### config.mk
export PLATFORM = asap7
export DESIGN_NAME = vga_timing_gen
export DESIGN_NICKNAME = d
export VERILOG_FILES = /design/src/rtl/vga_timing_pkg.sv /design/src/rtl/mod_counter.sv /design/src/rtl/vga_timing_gen.sv
export SDC_FILE = /design/constraint.sdc
export NUM_CORES = 1
export LEC_CHECK = 0
export ABC_AREA = 1
export BUFFER_PORTS_ARGS = -buffer_cell BUFx4_ASAP7_75t_R
export CORE_ASPECT_RATIO = 0.6
export CORE_MARGIN = 1
export CORE_UTILIZATION = 59
export CORNER = TC
export CTS_CLUSTER_SIZE = 20
export DETAILED_ROUTE_END_ITERATION = 7
export PLACE_DENSITY = 0.81
export SLEW_MARGIN = 25
export SYNTH_ARGS = -nofsm -noshare
export SYNTH_HDL_FRONTEND = slang
export SYNTH_SLANG_ARGS = --single-unit
### constraint.sdc
# times in ps, capacitances in fF
create_clock -name clk -period 362 [get_ports clk]
set_clock_uncertainty 15 [all_clocks]
set_input_delay 18.1 -clock clk [delete_from_list [all_inputs] [get_ports clk]]
set_output_delay 18.1 -clock clk [all_outputs]
set_load 0.5 [all_outputs]
### src/rtl/vga_timing_pkg.sv
// Shared display-mode constants for the VGA timing generator.
// Defaults describe 1280x1024 @ 60 Hz (108 MHz pixel clock).
package vga_timing_pkg;

    localparam int X_W = 11;
    localparam int Y_W = 10;

    localparam int DEF_PIX_CLK_KHZ = 108000;

    localparam int DEF_H_ACTIVE = 1280;
    localparam int DEF_H_FP     = 48;
    localparam int DEF_H_SYNC   = 112;
    localparam int DEF_H_BP     = 248;

    localparam int DEF_V_ACTIVE = 1024;
    localparam int DEF_V_FP     = 1;
    localparam int DEF_V_SYNC   = 3;
    localparam int DEF_V_BP     = 38;

    localparam bit DEF_SYNC_POL = 1'b1;

    function automatic int span_total(input int active, input int fp,
                                      input int sync, input int bp);
        return active + fp + sync + bp;
    endfunction

    function automatic int cnt_width(input int n);
        return (n > 1) ? $clog2(n) : 1;
    endfunction

    localparam int DEF_H_TOTAL = span_total(DEF_H_ACTIVE, DEF_H_FP, DEF_H_SYNC, DEF_H_BP);
    localparam int DEF_V_TOTAL = span_total(DEF_V_ACTIVE, DEF_V_FP, DEF_V_SYNC, DEF_V_BP);

endpackage

### src/rtl/mod_counter.sv
// Wrap counter 0..MOD-1 with increment enable; carry is high on the
// increment that wraps back to zero.
module mod_counter #(
    parameter int W   = 11,
    parameter int MOD = 1688
) (
    input  logic         clk,
    input  logic         reset,
    input  logic         inc,
    output logic [W-1:0] cnt,
    output logic         carry
);

    localparam logic [W-1:0] LAST = W'(MOD - 1);

    assign carry = inc && (cnt == LAST);

    always_ff @(posedge clk or negedge reset) begin
        if (!reset) begin
            cnt <= '0;
        end else if (inc) begin
            cnt <= carry ? '0 : cnt + 1'b1;
        end
    end

endmodule

### src/rtl/vga_timing_gen.sv
// VGA raster timing generator: free-running h/v counters with registered
// position, active-region and sync outputs, all one cycle behind the counters.
module vga_timing_gen
    import vga_timing_pkg::*;
#(
    parameter int H_ACTIVE = DEF_H_ACTIVE,
    parameter int H_FP     = DEF_H_FP,
    parameter int H_SYNC   = DEF_H_SYNC,
    parameter int H_BP     = DEF_H_BP,
    parameter int V_ACTIVE = DEF_V_ACTIVE,
    parameter int V_FP     = DEF_V_FP,
    parameter int V_SYNC   = DEF_V_SYNC,
    parameter int V_BP     = DEF_V_BP,
    parameter bit SYNC_POL = DEF_SYNC_POL
) (
    input  logic           clk,
    input  logic           reset,
    input  logic           en,
    output logic [X_W-1:0] x,
    output logic [Y_W-1:0] y,
    output logic           valid,
    output logic           hsync,
    output logic           vsync,
    output logic           frame_start,
    output logic           line_end
);

    localparam int H_TOTAL    = span_total(H_ACTIVE, H_FP, H_SYNC, H_BP);
    localparam int V_TOTAL    = span_total(V_ACTIVE, V_FP, V_SYNC, V_BP);
    localparam int HW         = cnt_width(H_TOTAL);
    localparam int VW         = cnt_width(V_TOTAL);
    localparam int H_SYNC_BEG = H_ACTIVE + H_FP;
    localparam int H_SYNC_END = H_SYNC_BEG + H_SYNC;
    localparam int V_SYNC_BEG = V_ACTIVE + V_FP;
    localparam int V_SYNC_END = V_SYNC_BEG + V_SYNC;

    logic          rst_q;
    logic          run;
    logic [HW-1:0] hcnt;
    logic [VW-1:0] vcnt;
    logic          h_wrap;
    logic          v_carry_unused;
    logic [31:0]   h_ext;
    logic [31:0]   v_ext;
    logic          valid_d;
    logic          hsync_d;
    logic          vsync_d;
    logic          frame_start_d;
    logic          line_end_d;

    // Single release flop: the first edge after release only arms it, so
    // counting begins on the second edge.
    always_ff @(posedge clk or negedge reset) begin
        if (!reset) begin
            rst_q <= 1'b0;
        end else begin
            rst_q <= 1'b1;
        end
    end

    assign run = en && rst_q;

    mod_counter #(.W(HW), .MOD(H_TOTAL)) u_hcnt (
        .clk   (clk),
        .reset (reset),
        .inc   (run),
        .cnt   (hcnt),
        .carry (h_wrap)
    );

    mod_counter #(.W(VW), .MOD(V_TOTAL)) u_vcnt (
        .clk   (clk),
        .reset (reset),
        .inc   (h_wrap),
        .cnt   (vcnt),
        .carry (v_carry_unused)
    );

    // Region decode in 32 bits so an end bound equal to 2**HW cannot alias.
    assign h_ext         = 32'(hcnt);
    assign v_ext         = 32'(vcnt);
    assign valid_d       = (h_ext < H_ACTIVE) && (v_ext < V_ACTIVE);
    assign hsync_d       = ((h_ext >= H_SYNC_BEG) && (h_ext < H_SYNC_END)) ? SYNC_POL : !SYNC_POL;
    assign vsync_d       = ((v_ext >= V_SYNC_BEG) && (v_ext < V_SYNC_END)) ? SYNC_POL : !SYNC_POL;
    assign frame_start_d = (hcnt == '0) && (vcnt == '0);
    assign line_end_d    = (h_ext == H_TOTAL - 1);

    always_ff @(posedge clk or negedge reset) begin
        if (!reset) begin
            x           <= '0;
            y           <= '0;
            valid       <= 1'b0;
            hsync       <= !SYNC_POL;
            vsync       <= !SYNC_POL;
            frame_start <= 1'b0;
            line_end    <= 1'b0;
        end else if (run) begin
            x           <= X_W'(hcnt);
            y           <= Y_W'(vcnt);
            valid       <= valid_d;
            hsync       <= hsync_d;
            vsync       <= vsync_d;
            frame_start <= frame_start_d;
            line_end    <= line_end_d;
        end else begin
            frame_start <= 1'b0;
            line_end    <= 1'b0;
        end
    end

endmodule

==> flow_summary_export.csv, run 1 <==
group,metric,value,unit
run_status,run_status,"completed",
power_and_ir_drop,internal_power,217,uW
setup_path,path_buf_inv,2,
timing,max_freq,3230,MHz
clock_network,tritoncts,"built",
global_route,globalRouteTotalUtil,0.0835,
setup_path,data_arrival_time_of_the_critical_path,340,ps
setup_path,path_cells,"NOR2x2, INVx2, NOR2x2, NAND2x2, INVx1, NAND2x1, OA21x2",
detailed_routing,wirelength_m2,293,um
power_and_ir_drop,net_switching_power_of_the_design,135,uW
setup_path,required_time_of_the_worst_setup_path,392,ps
finish,filler_cell_count,331,
place,placed_cell_area,45.8,um^2
die,die-width,12.6,um
setup_path,critical_path.startpoint_type,"flip-flop",
setup_path,worstPathMaxFanout,20,
clock_network,clkTransAtPathRegs,44,ps
logic_synthesis,post_synth_arst_share,1.00,
setup_path,crit_path_max_incr_delay,70,ps
power_and_ir_drop,power_frac_clock,0.203,
timing,period_share,0.854,
logic_synthesis,synth.ff_latch_count,49,
power_and_ir_drop,p_total,352,uW
power_and_ir_drop,power_frac_comb,0.308,
die,core_rows,23,
timing,worst-slew-pin-transition,220,ps
clock_network,cts_setup_buffers,0,
detailed_routing,remaining_drc_errors,0,
finish,register_area,18.6,um^2
timing,grt_setup_unrepaired,"false",
global_route,grt_pass1_wl,1120,um
logic_synthesis,synth_sequential_area_ratio,0.464,
clock_network,cts_made_buffers,5,
clock_network,root_buffer,"BUFx2_ASAP7_75t_R",
place,routabilityCongestion,0.550,
detailed_routing,detail_route_m3_wl,277,um
global_route,grt.overflow.total,0,
finish,share_of_layout_cells_above_drive_strength_1,0.208,
detailed_routing,via_count,2521,
timing,finalWorstSetupSlack,52.8,ps
die,die_area,106,um^2
setup_path,cp_top_family,"simple AND/OR/NAND/NOR gates",
timing,hold_slack,14.9,ps
detailed_routing,m4WireLength,95,um
finish,postLayoutCellArea,46.6,um^2
finish,layout-area-overhead-vs-synth,16.5,%
detailed_routing,dr.first_iter.drc_count,54,
setup_path,worst_r2r_startpoint,"rst_q",
power_and_ir_drop,power.share.switching,0.384,
detailed_routing,wl,674,um
hold_path,worst_hold_path_type,"input port to flip-flop",
place,dp_slack,59.3,ps
global_route,maximum_number_of_pins_on_one_net_before_global_route_repair,50,
place,placement.io_buffers,28,
run,max_cap_viols,0,
logic_synthesis,synth_area,40.0,um^2
setup_path,path_class,"flip-flop to flip-flop",
power_and_ir_drop,worst_voltage_drop_across_the_vdd_grid,6650,uV
logic_synthesis,synth_top_flop_cell,"DFFASRHQNx1_ASAP7_75t_R",
clock_network,clkSinkCount,49,
timing,setup_total_neg_slack,0,ps
die,chipHeight,8.38,um
die,core-area,65.7,um^2
clock_network,clock_tree.htree_level_count,2,
detailed_routing,dr.pass1.iters,3,
hold_path,hold_path.startpoint,"en",
detailed_routing,drt-wirelength-per-cell,1.66,um
setup_path,worst_setup_path_end_kind,"flip-flop",
power_and_ir_drop,power.density,7550,nW/um^2
logic_synthesis,avgSynthCellArea,0.143,um^2
finish,n_antenna_cell,0,
detailed_routing,final_antenna_net_count,0,
power_and_ir_drop,seq_power_share,0.489,
logic_synthesis,post_synth_num_cell_types,32,
timing,relative_max_transition_margin,0.311,
finish,design.final.nets,362,
setup_path,critical_path.slowest_cell,"DFFASRHQNx1_ASAP7_75t_R",
place,hpwl,524,um
die,boundaryPins,29,
timing,fin_hold_viols,0,
detailed_routing,via_to_cell_ratio,6.21,
clock_network,clkLatencyLatePin,57,ps
power_and_ir_drop,power.leakage,0.0326,uW
die,initial_utilization,0.609,
finish,multi_input_comb_area,18.2,um^2
logic_synthesis,yosysWarnings,1,
timing,final-max-slew-violation-count,0,
timing,final-setup-viol-count,0,
setup_path,crit_start,"rst_q",
global_route,number_of_global_route_vias_before_repair,2254,
setup_path,critical-path-top-cell-by-count,"NOR2x2_ASAP7_75t_R",
clock_network,cts.path.max_buffers,2,
logic_synthesis,postSynthCellCount,280,
timing,final.min_clock_period,309,ps
power groups by stage:
stage                     Clock (uW)  Combinational, uW  Sequential (uW)
after floorplan                    0               79.4              173
after global placement             0                106              177
after detailed placement           0                108              177
after CTS                       72.7                109              172
after global routing            76.6                115              174
final                           71.4                109              172
synthesized netlist by cell type, drive strengths merged (5+ instances only):
library cell / n / area (um^2)
BUF: 9 / 0.671
DFFASRHQN: 49 / 18.6
AOI21: 6 / 0.700
NOR3: 7 / 1.39
XOR2: 6 / 0.977
NAND2: 22 / 2.16
AND3: 11 / 0.962
INV: 57 / 2.55
NOR2: 42 / 3.85
OR3: 5 / 0.437
AO21: 22 / 1.92
AND2: 7 / 0.612
OA21: 5 / 0.510
NAND3: 13 / 2.35
tightest hold or removal path: cells and delay by family:
kind                   cells  cell delay, ps
AO/OA/AOI/OAI              1              15
buffers and inverters      3              41
AND/OR/NAND/NOR            1              30
timing repair:
action                    4_1_cts  5_1_grt
hold endpoints to repair       50        0
gates resized for setup         0        0
hold buffers                    3        0
layer usage:
| metal | track usage | share of wire | vias to the layer above |
|---|---|---|---|
| M1 | - | - | 973 |
| M2 | 0.237 | 0.43 | 1355 |
| M3 | 0.137 | 0.41 | 183 |
| M4 | 0.0217 | 0.14 | 10 |
| M5 | 0.0164 | 0.013 | 0 |
| M6 | 0 | 0 | 0 |
| M7 | 0 | 0 | - |
layout make-up:
type                            instances  share of cell area
Tie cell                               50              0.0469
Inverter                               57              0.0547
Tap cell                               46              0.0288
Timing Repair Buffer                   32              0.0679
Clock inverter                          2             0.00375
Multi-Input combinational cell        164               0.390
Clock buffer                            6             0.00938
Sequential cell                        49               0.398
final timing paths:
kind / to / slack (ps) / depth (start not counted)
worst max-delay path: u_hcnt.cnt[8] / 53 / 7
worst min-delay path: valid / 15 / 5
worst max register to register: u_hcnt.cnt[8] / 53 / 7
worst min register to register: valid / 42 / 1
max in group asynchronous: u_hcnt.cnt[0] / 264 / 3
min in group asynchronous: x[6] / 16 / 3
flip-flops by register name, indices dropped and copies added, names as in the netlist:
name / cells
u_hcnt.cnt: 11
u_vcnt.cnt: 11
x: 11
y: 10
frame_start: 1
hsync: 1
line_end: 1
rst_q: 1
valid: 1
vsync: 1
logic make-up (layout without fill, tap and decap cells):
kind of cell           after synthesis  in the layout  share of synthesized area
flip-flops                          49             49                      0.464
other                                1             50                    0.00109
AND/OR/NAND/NOR                    112            112                      0.306
buffers and inverters               66             97                     0.0805
AO/OA/AOI/OAI                       44             44                      0.115
XOR/XNOR                             8              8                     0.0324
cells in the final DEF (no fill, tap or decap), types with 6 or more instances in the layout:
cell type | netlist | routed
INVx1_ASAP7_75t_R | 53 | 53
BUFx2_ASAP7_75t_R | 8 | 9
AND3x1_ASAP7_75t_R | 11 | 11
AND2x2_ASAP7_75t_R | 7 | 7
DFFASRHQNx1_ASAP7_75t_R | 49 | 49
BUFx4_ASAP7_75t_R | 0 | 28
AO21x1_ASAP7_75t_R | 22 | 22
NAND2x1_ASAP7_75t_R | 18 | 18
NOR2x1_ASAP7_75t_R | 39 | 39
AOI21x1_ASAP7_75t_R | 6 | 6
TIEHIx1_ASAP7_75t_R | 1 | 50
NAND3x1_ASAP7_75t_R | 11 | 11
metrics by stage:
stage          cells   util
5_1_grt          406  0.709
4_1_cts          406  0.709
3_5_place_dp     395  0.697
3_3_place_gp     395  0.697
6_report         406  0.709
2_1_floorplan    329      -
Power figures use the tool's default switching activity.
==> run 2: changes to the inputs <==
--- a/config.mk
+++ b/config.mk
@@ -9,12 +9,14 @@
 export BUFFER_PORTS_ARGS = -buffer_cell BUFx4_ASAP7_75t_R
 export CORE_ASPECT_RATIO = 0.6
 export CORE_MARGIN = 1
-export CORE_UTILIZATION = 59
+export CORE_UTILIZATION = 60
 export CORNER = TC
 export CTS_CLUSTER_SIZE = 20
 export DETAILED_ROUTE_END_ITERATION = 7
-export PLACE_DENSITY = 0.81
+export PLACE_DENSITY = 0.82
 export SLEW_MARGIN = 25
 export SYNTH_ARGS = -nofsm -noshare
 export SYNTH_HDL_FRONTEND = slang
+export SYNTH_HIERARCHICAL = 1
+export SYNTH_MINIMUM_KEEP_SIZE = 0
 export SYNTH_SLANG_ARGS = --single-unit
==> run 2 against run 1 <==
Sequential share of layout area down 2.5 points. Synthesized area up 6.7%. Combinational power rose by 80%. Flip-flop and latch count is the same. Highest routed layer unchanged. Synthesized cell count grew 11%.
==> flow_summary_export.csv, run 2 <==
group,metric,value,unit
detailed_routing,drt-wirelength-per-cell,1.58,um
power_and_ir_drop,power.density,9380,nW/um^2
global_route,number_of_global_route_vias_before_repair,2419,
place,routabilityCongestion,0.580,
logic_synthesis,synth.area.top_cells,"DFFASRHQNx1_ASAP7_75t_R 44%, NOR2x1_ASAP7_75t_R 11%, NAND2x1_ASAP7_75t_R 6.1%",
setup_path,worst_setup_path_end_kind,"flip-flop",
setup_path,path_cells,"NOR2x2, INVx4, NOR3x2, INVx4, NOR2x2, NAND2x2, INVx1, NAND2x2, NOR2x2, NAND2x2, NOR3x1, NOR3x1",
run_status,run_status,"completed",
power_and_ir_drop,power.leakage,0.0358,uW
setup_path,path_buf_inv,3,
setup_path,worstRegToRegCells,12,
detailed_routing,remaining_drc_errors,0,
finish,register_area,18.6,um^2
logic_synthesis,post_synth_num_cell_types,31,
hold_path,hold_path.startpoint,"en",
finish,layout_top_registers,"u_hcnt/cnt (11), u_vcnt/cnt (11), x (11)",
clock_network,cts.path.max_buffers,2,
logic_synthesis,synth_top_cells_by_count,"54 x NOR2x1_ASAP7_75t_R, 53 x INVx1_ASAP7_75t_R, 49 x DFFASRHQNx1_ASAP7_75t_R",
logic_synthesis,synth.ff_latch_count,49,
timing,max_freq,2980,MHz
setup_path,critPathCapture,"u_vcnt/cnt[10]",
finish,final_common_cell,"NOR2x1_ASAP7_75t_R",
finish,layout-area-overhead-vs-synth,16.6,%
timing,grt_setup_unrepaired,"false",
setup_path,data_arrival_time_of_the_critical_path,360,ps
logic_synthesis,synth_sequential_area_ratio,0.435,
timing,final-max-slew-violation-count,0,
setup_path,timing.rr.end,"u_vcnt/cnt[10]",
logic_synthesis,postSynthCellCount,311,
clock_network,cts_made_buffers,5,
hold_path,worstHoldPathCells,5,
timing,final.min_clock_period,336,ps
place,hpwl,556,um
timing,relative_max_transition_margin,0.317,
finish,layout_common_cells,"54 x NOR2x1_ASAP7_75t_R, 53 x INVx1_ASAP7_75t_R, 50 x TIEHIx1_ASAP7_75t_R",
global_route,maximum_number_of_pins_on_one_net_before_global_route_repair,50,
die,die-width,12.9,um
clock_network,clock_tree.htree_level_count,2,
timing,fin_hold_viols,0,
setup_path,path_class,"flip-flop to flip-flop",
finish,n_antenna_cell,0,
detailed_routing,via_to_cell_ratio,6.06,
setup_path,worstPathMaxFanout,5,
logic_synthesis,synthMostInstantiatedCell,"NOR2x1_ASAP7_75t_R",
logic_synthesis,synth.largest_area_cell,"DFFASRHQNx1_ASAP7_75t_R",
clock_network,clkSinkCount,49,
die,core_rows,23,
global_route,globalRouteTotalUtil,0.0842,
clock_network,cts_setup_buffers,0,
clock_network,tritoncts,"built",
detailed_routing,dr.first_iter.drc_count,45,
logic_synthesis,synth_area,42.7,um^2
logic_synthesis,post_synth_arst_share,1.00,
detailed_routing,dr.pass1.iters,2,
die,boundaryPins,29,
clock_network,clkLatencyLatePin,56,ps
finish,share_of_layout_cells_above_drive_strength_1,0.257,
setup_path,ff2ff_setup_slack,26,ps
setup_path,crit_start,"rst_q",
finish,multi_input_comb_area,19.8,um^2
detailed_routing,wl,698,um
setup_path,critical_path.slowest_cell,"DFFASRHQNx1_ASAP7_75t_R",
global_route,grt_pass1_wl,1160,um
die,die_area,110,um^2
timing,worst-slew-pin-transition,218,ps
place,placed_cell_area,48.8,um^2
die,core-area,67.4,um^2
clock_network,clkTransAtPathRegs,25,ps
logic_synthesis,synth_top_flop_cell,"DFFASRHQNx1_ASAP7_75t_R",
setup_path,required_time_of_the_worst_setup_path,386,ps
detailed_routing,via_count,2685,
place,placement.io_buffers,28,
setup_path,cp_top_family,"simple AND/OR/NAND/NOR gates",
clock_network,ctsResizeCount,0,
setup_path,critical_path_depth,12,
finish,postLayoutCellArea,49.8,um^2
setup_path,critical_path.startpoint_type,"flip-flop",
setup_path,crit_path_max_incr_delay,71,ps
run,max_cap_viols,0,
logic_synthesis,yosysWarnings,34,
timing,period_share,0.928,
logic_synthesis,yosys.area.top_type_share,0.435,
detailed_routing,final_antenna_net_count,0,
timing,setup_total_neg_slack,0,ps
setup_path,worst_r2r_startpoint,"rst_q",
global_route,grt.overflow.total,0,
logic_synthesis,avgSynthCellArea,0.137,um^2
die,chipHeight,8.53,um
die,initial_utilization,0.633,
timing,final-setup-viol-count,0,
clock_network,root_buffer,"BUFx4_ASAP7_75t_R",
power_and_ir_drop,worst_voltage_drop_across_the_vdd_grid,5510,uV
finish,design.final.nets,400,
hold_path,worst_hold_path_type,"input port to flip-flop",
finish,filler_cell_count,367,
==> run 2: power by group <==
| part | total (uW) | leakage [uW] | switching [uW] | internal [uW] |
|---|---|---|---|---|
| logic | 196 | 0.0265 | 111 | 84.4 |
| registers | 188 | 0.00835 | 25.4 | 163 |
| clock network | 83.1 | 0.000904 | 46.0 | 37.1 |
==> run 2: cell families (layout without fill, tap and decap cells) <==
| family | after synthesis | count (layout) | share of synthesized area |
|---|---|---|---|
| other | 3 | 50 | 0.00307 |
| and+or+nand+nor | 133 | 133 | 0.329 |
| buffers and inverters | 76 | 115 | 0.0984 |
| xor gates and xnor gates | 11 | 11 | 0.0417 |
| AOI/OAI and AO/OA | 39 | 39 | 0.0926 |
| DFF | 49 | 49 | 0.435 |
==> run 2: worst register-to-register path, delay by kind of cell (launching register included) <==
kind	cells	stage delay [ps]
and+or+nand+nor	9	181
DFF	1	71
buffers and inverters	3	52
==> run 2: worst min path at each step <==
stage	end
2_1_floorplan	frame_start
3_3_place_gp	u_hcnt/cnt[6]
3_5_place_dp	u_hcnt/cnt[6]
4_1_cts	valid
5_1_grt	valid
6_report	valid
==> run 2: final cells by class <==
cell class,count,area share
inverters,70,0.0694
repair buffers,38,0.0741
well taps,46,0.0269
flip-flops and latches,49,0.373
multi-input cells,183,0.397
clock buffers,7,0.0152
tie cells,50,0.0439
==> run 2: through the flow <==
| step | power (uW) | utilization | cells | setup slack [ps] | hold WS (ps) |
|---|---|---|---|---|---|
| floorplan | 338 | - | 358 | 0.586 | -18.1 |
| global placement | 384 | 0.724 | 433 | 34.5 | 29.9 |
| detailed placement | 387 | 0.724 | 433 | 25.5 | 29.6 |
| CTS | 468 | 0.739 | 443 | 26.1 | 5.44 |
| global route | 484 | 0.739 | 443 | 12.5 | 5.92 |
| finish | 467 | 0.739 | 443 | 26.2 | 5.04 |
==> run 2: what timing repair did <==
| action | CTS | global route |
|---|---|---|
| hold buffers | 3 | 0 |
| setup endpoints to repair | 0 | 0 |
| endpoints found under the hold margin | 50 | 0 |
==> run 2: layer usage <==
metal | track usage | part of all wire | vias up | wire length (um)
M7 | 0 | 0 | - | 0
M6 | 0 | 0 | 0 | 0
M5 | 0.0156 | 0.013 | 0 | 9
M4 | 0.0301 | 0.14 | 13 | 96
M3 | 0.145 | 0.43 | 172 | 298
M2 | 0.224 | 0.42 | 1461 | 293
M1 | - | - | 1039 | -
==> run 3: changes to the inputs <==
==> constraint.sdc (replaced) <==
# times in ps, capacitances in fF
create_clock -name clk -period 340 [get_ports clk]
set_clock_uncertainty 15 [all_clocks]
set_input_delay 17 -clock clk [delete_from_list [all_inputs] [get_ports clk]]
set_output_delay 17 -clock clk [all_outputs]
set_load 0.5 [all_outputs]
==> run 3 against run 2 <==
Non-clock buffer count is 1 higher. Clock-buffer cell count is 1 higher. Die area stayed put. Worst hold slack worse by 2.2 ps. Global-route usage is 0.33 points higher. Sequential share of layout area is 0.31 points lower. Wire length is 4.2% higher. Combinational power is 6% higher. Utilization is 0.63 points higher. First-iteration DRC count is 29% higher. Fmax is 7.3% higher. Register-to-register slack hardly changed. Critical path type unchanged. Highest routed layer unchanged.
==> flow_summary_export.csv, run 3 (synthesis results as in run 2) <==
group,metric,value,unit
finish,postLayoutCellArea,50.2,um^2
global_route,maximum_number_of_pins_on_one_net_before_global_route_repair,50,
clock_network,cts.path.max_buffers,2,
setup_path,critical_path.startpoint_type,"flip-flop",
finish,design.final.nets,401,
setup_path,critical_path_depth,13,
die,boundaryPins,29,
clock_network,clock_tree.htree_level_count,2,
timing,grt_setup_unrepaired,"false",
setup_path,crit_path_max_incr_delay,71,ps
clock_network,clkLatencyLatePin,59,ps
global_route,number_of_global_route_vias_before_repair,2439,
global_route,grt.overflow.total,0,
setup_path,required_time_of_the_worst_setup_path,377,ps
setup_path,worstPathMaxFanout,4,
timing,max_freq,3200,MHz
die,core-area,67.4,um^2
place,routabilityCongestion,0.553,
timing,period_share,0.920,
detailed_routing,wl,727,um
clock_network,tritoncts,"built",
die,die_area,110,um^2
detailed_routing,drt-wirelength-per-cell,1.63,um
detailed_routing,remaining_drc_errors,0,
power_and_ir_drop,power.leakage,0.0365,uW
setup_path,data_arrival_time_of_the_critical_path,350,ps
setup_path,worst_setup_path_end_kind,"flip-flop",
die,chipHeight,8.53,um
detailed_routing,dr.first_iter.drc_count,58,
finish,layout_top_registers,"u_hcnt/cnt (11), u_vcnt/cnt (11), x (11)",
timing,final-setup-viol-count,0,
finish,layout-area-overhead-vs-synth,17.6,%
setup_path,worstRegToRegCells,13,
global_route,globalRouteTotalUtil,0.0875,
detailed_routing,final_antenna_net_count,0,
finish,share_of_layout_cells_above_drive_strength_1,0.263,
setup_path,path_cells,"NOR2x2, INVx4, NOR3x2, INVx4, NOR2x2, NAND2x2, INVx3, INVx1, NOR2x1, NAND2x1, NOR2x1, AOI21x1, NOR3x1",
clock_network,cts_made_buffers,5,
finish,layout_common_cells,"54 x NOR2x1_ASAP7_75t_R, 52 x INVx1_ASAP7_75t_R, 50 x TIEHIx1_ASAP7_75t_R",
clock_network,clkTransAtPathRegs,26,ps
die,initial_utilization,0.633,
clock_network,root_buffer,"BUFx4_ASAP7_75t_R",
power_and_ir_drop,power.density,10400,nW/um^2
hold_path,worstHoldPathCells,5,
clock_network,clkSinkCount,49,
setup_path,cp_top_family,"simple AND/OR/NAND/NOR gates",
setup_path,path_class,"flip-flop to flip-flop",
timing,setup_total_neg_slack,0,ps
timing,worst-slew-pin-transition,211,ps
hold_path,worst_hold_path_type,"input port to flip-flop",
finish,final_common_cell,"NOR2x1_ASAP7_75t_R",
run_status,run_status,"completed",
finish,filler_cell_count,366,
global_route,grt_pass1_wl,1200,um
place,placement.io_buffers,28,
timing,relative_max_transition_margin,0.342,
setup_path,critical_path.slowest_cell,"DFFASRHQNx1_ASAP7_75t_R",
place,hpwl,567,um
clock_network,cts_setup_buffers,0,
die,die-width,12.9,um
power_and_ir_drop,worst_voltage_drop_across_the_vdd_grid,6310,uV
finish,utilization,0.745,
finish,n_antenna_cell,0,
timing,fin_hold_viols,0,
timing,final.min_clock_period,313,ps
timing,final-max-slew-violation-count,0,
place,placed_cell_area,48.9,um^2
setup_path,path_buf_inv,4,
detailed_routing,dr.pass1.iters,3,
run,max_cap_viols,0,
detailed_routing,via_count,2702,
die,core_rows,23,
detailed_routing,via_to_cell_ratio,6.07,
## run 3: metal layers
metal	GRT usage	part of all wire	wire length, um	vias to the layer above
M1	-	-	-	1042
M6	0	0	0	0
M5	0.0196	0.014	10	0
M2	0.244	0.43	313	1447
M4	0.0301	0.14	105	13
M7	0	0	0	-
M3	0.139	0.41	298	200
## run 3: path summary, 6_finish.rpt
check / from / to / slack, ps
min in group asynchronous: reset / x[2] / 17
worst max-delay path: rst_q / u_vcnt/cnt[10] / 27
worst min-delay path: en / valid / 3
worst min register to register: x[9] / x[9] / 43
worst max register to register: rst_q / u_vcnt/cnt[10] / 27
max in group asynchronous: reset / y[1] / 250
## run 3: worst reg2reg max path, stage delays in order (launching register included)
cell                     delay, ps
DFFASRHQNx1_ASAP7_75t_R         71
NOR2x2_ASAP7_75t_R              20
INVx4_ASAP7_75t_R               14
NOR3x2_ASAP7_75t_R              16
INVx4_ASAP7_75t_R               12
NOR2x2_ASAP7_75t_R              12
NAND2x2_ASAP7_75t_R             18
INVx3_ASAP7_75t_R               16
INVx1_ASAP7_75t_R               16
NOR2x1_ASAP7_75t_R              13
NAND2x1_ASAP7_75t_R             25
NOR2x1_ASAP7_75t_R              23
AOI21x1_ASAP7_75t_R             18
NOR3x1_ASAP7_75t_R              18
## run 3: metrics by stage
stage	setup slack, ps	hold WS [ps]	total power [uW]	cells
after CTS	30.3	1.28	522	445
after detailed placement	31.7	29.7	412	434
after floorplan	-1.02	-19.2	360	358
after global placement	37.6	30.0	410	434
final	27.2	2.88	521	445
after global routing	15.2	2.01	537	445
## run 3: cell type report
cell class | count | area, um^2 | share of cell area
multi-input combinational | 183 | 19.8 | 0.394
sequential | 49 | 18.6 | 0.370
timing repair buffer | 39 | 3.78 | 0.0752
inverter | 70 | 3.48 | 0.0694
tie | 50 | 2.19 | 0.0436
tap | 46 | 1.34 | 0.0267
clock buffer | 8 | 1.06 | 0.0212
## run 3: repair_timing
item	CTS	global route
endpoints found under the hold margin	50	0
hold buffers	3	0
resized for setup	0	0
## run 3: report_power, final
group | switching [uW] | total (uW) | internal [uW]
logic | 118 | 208 | 90.3
registers | 27.2 | 200 | 173
clock network | 53.2 | 112 | 58.6
total | 199 | 521 | 322
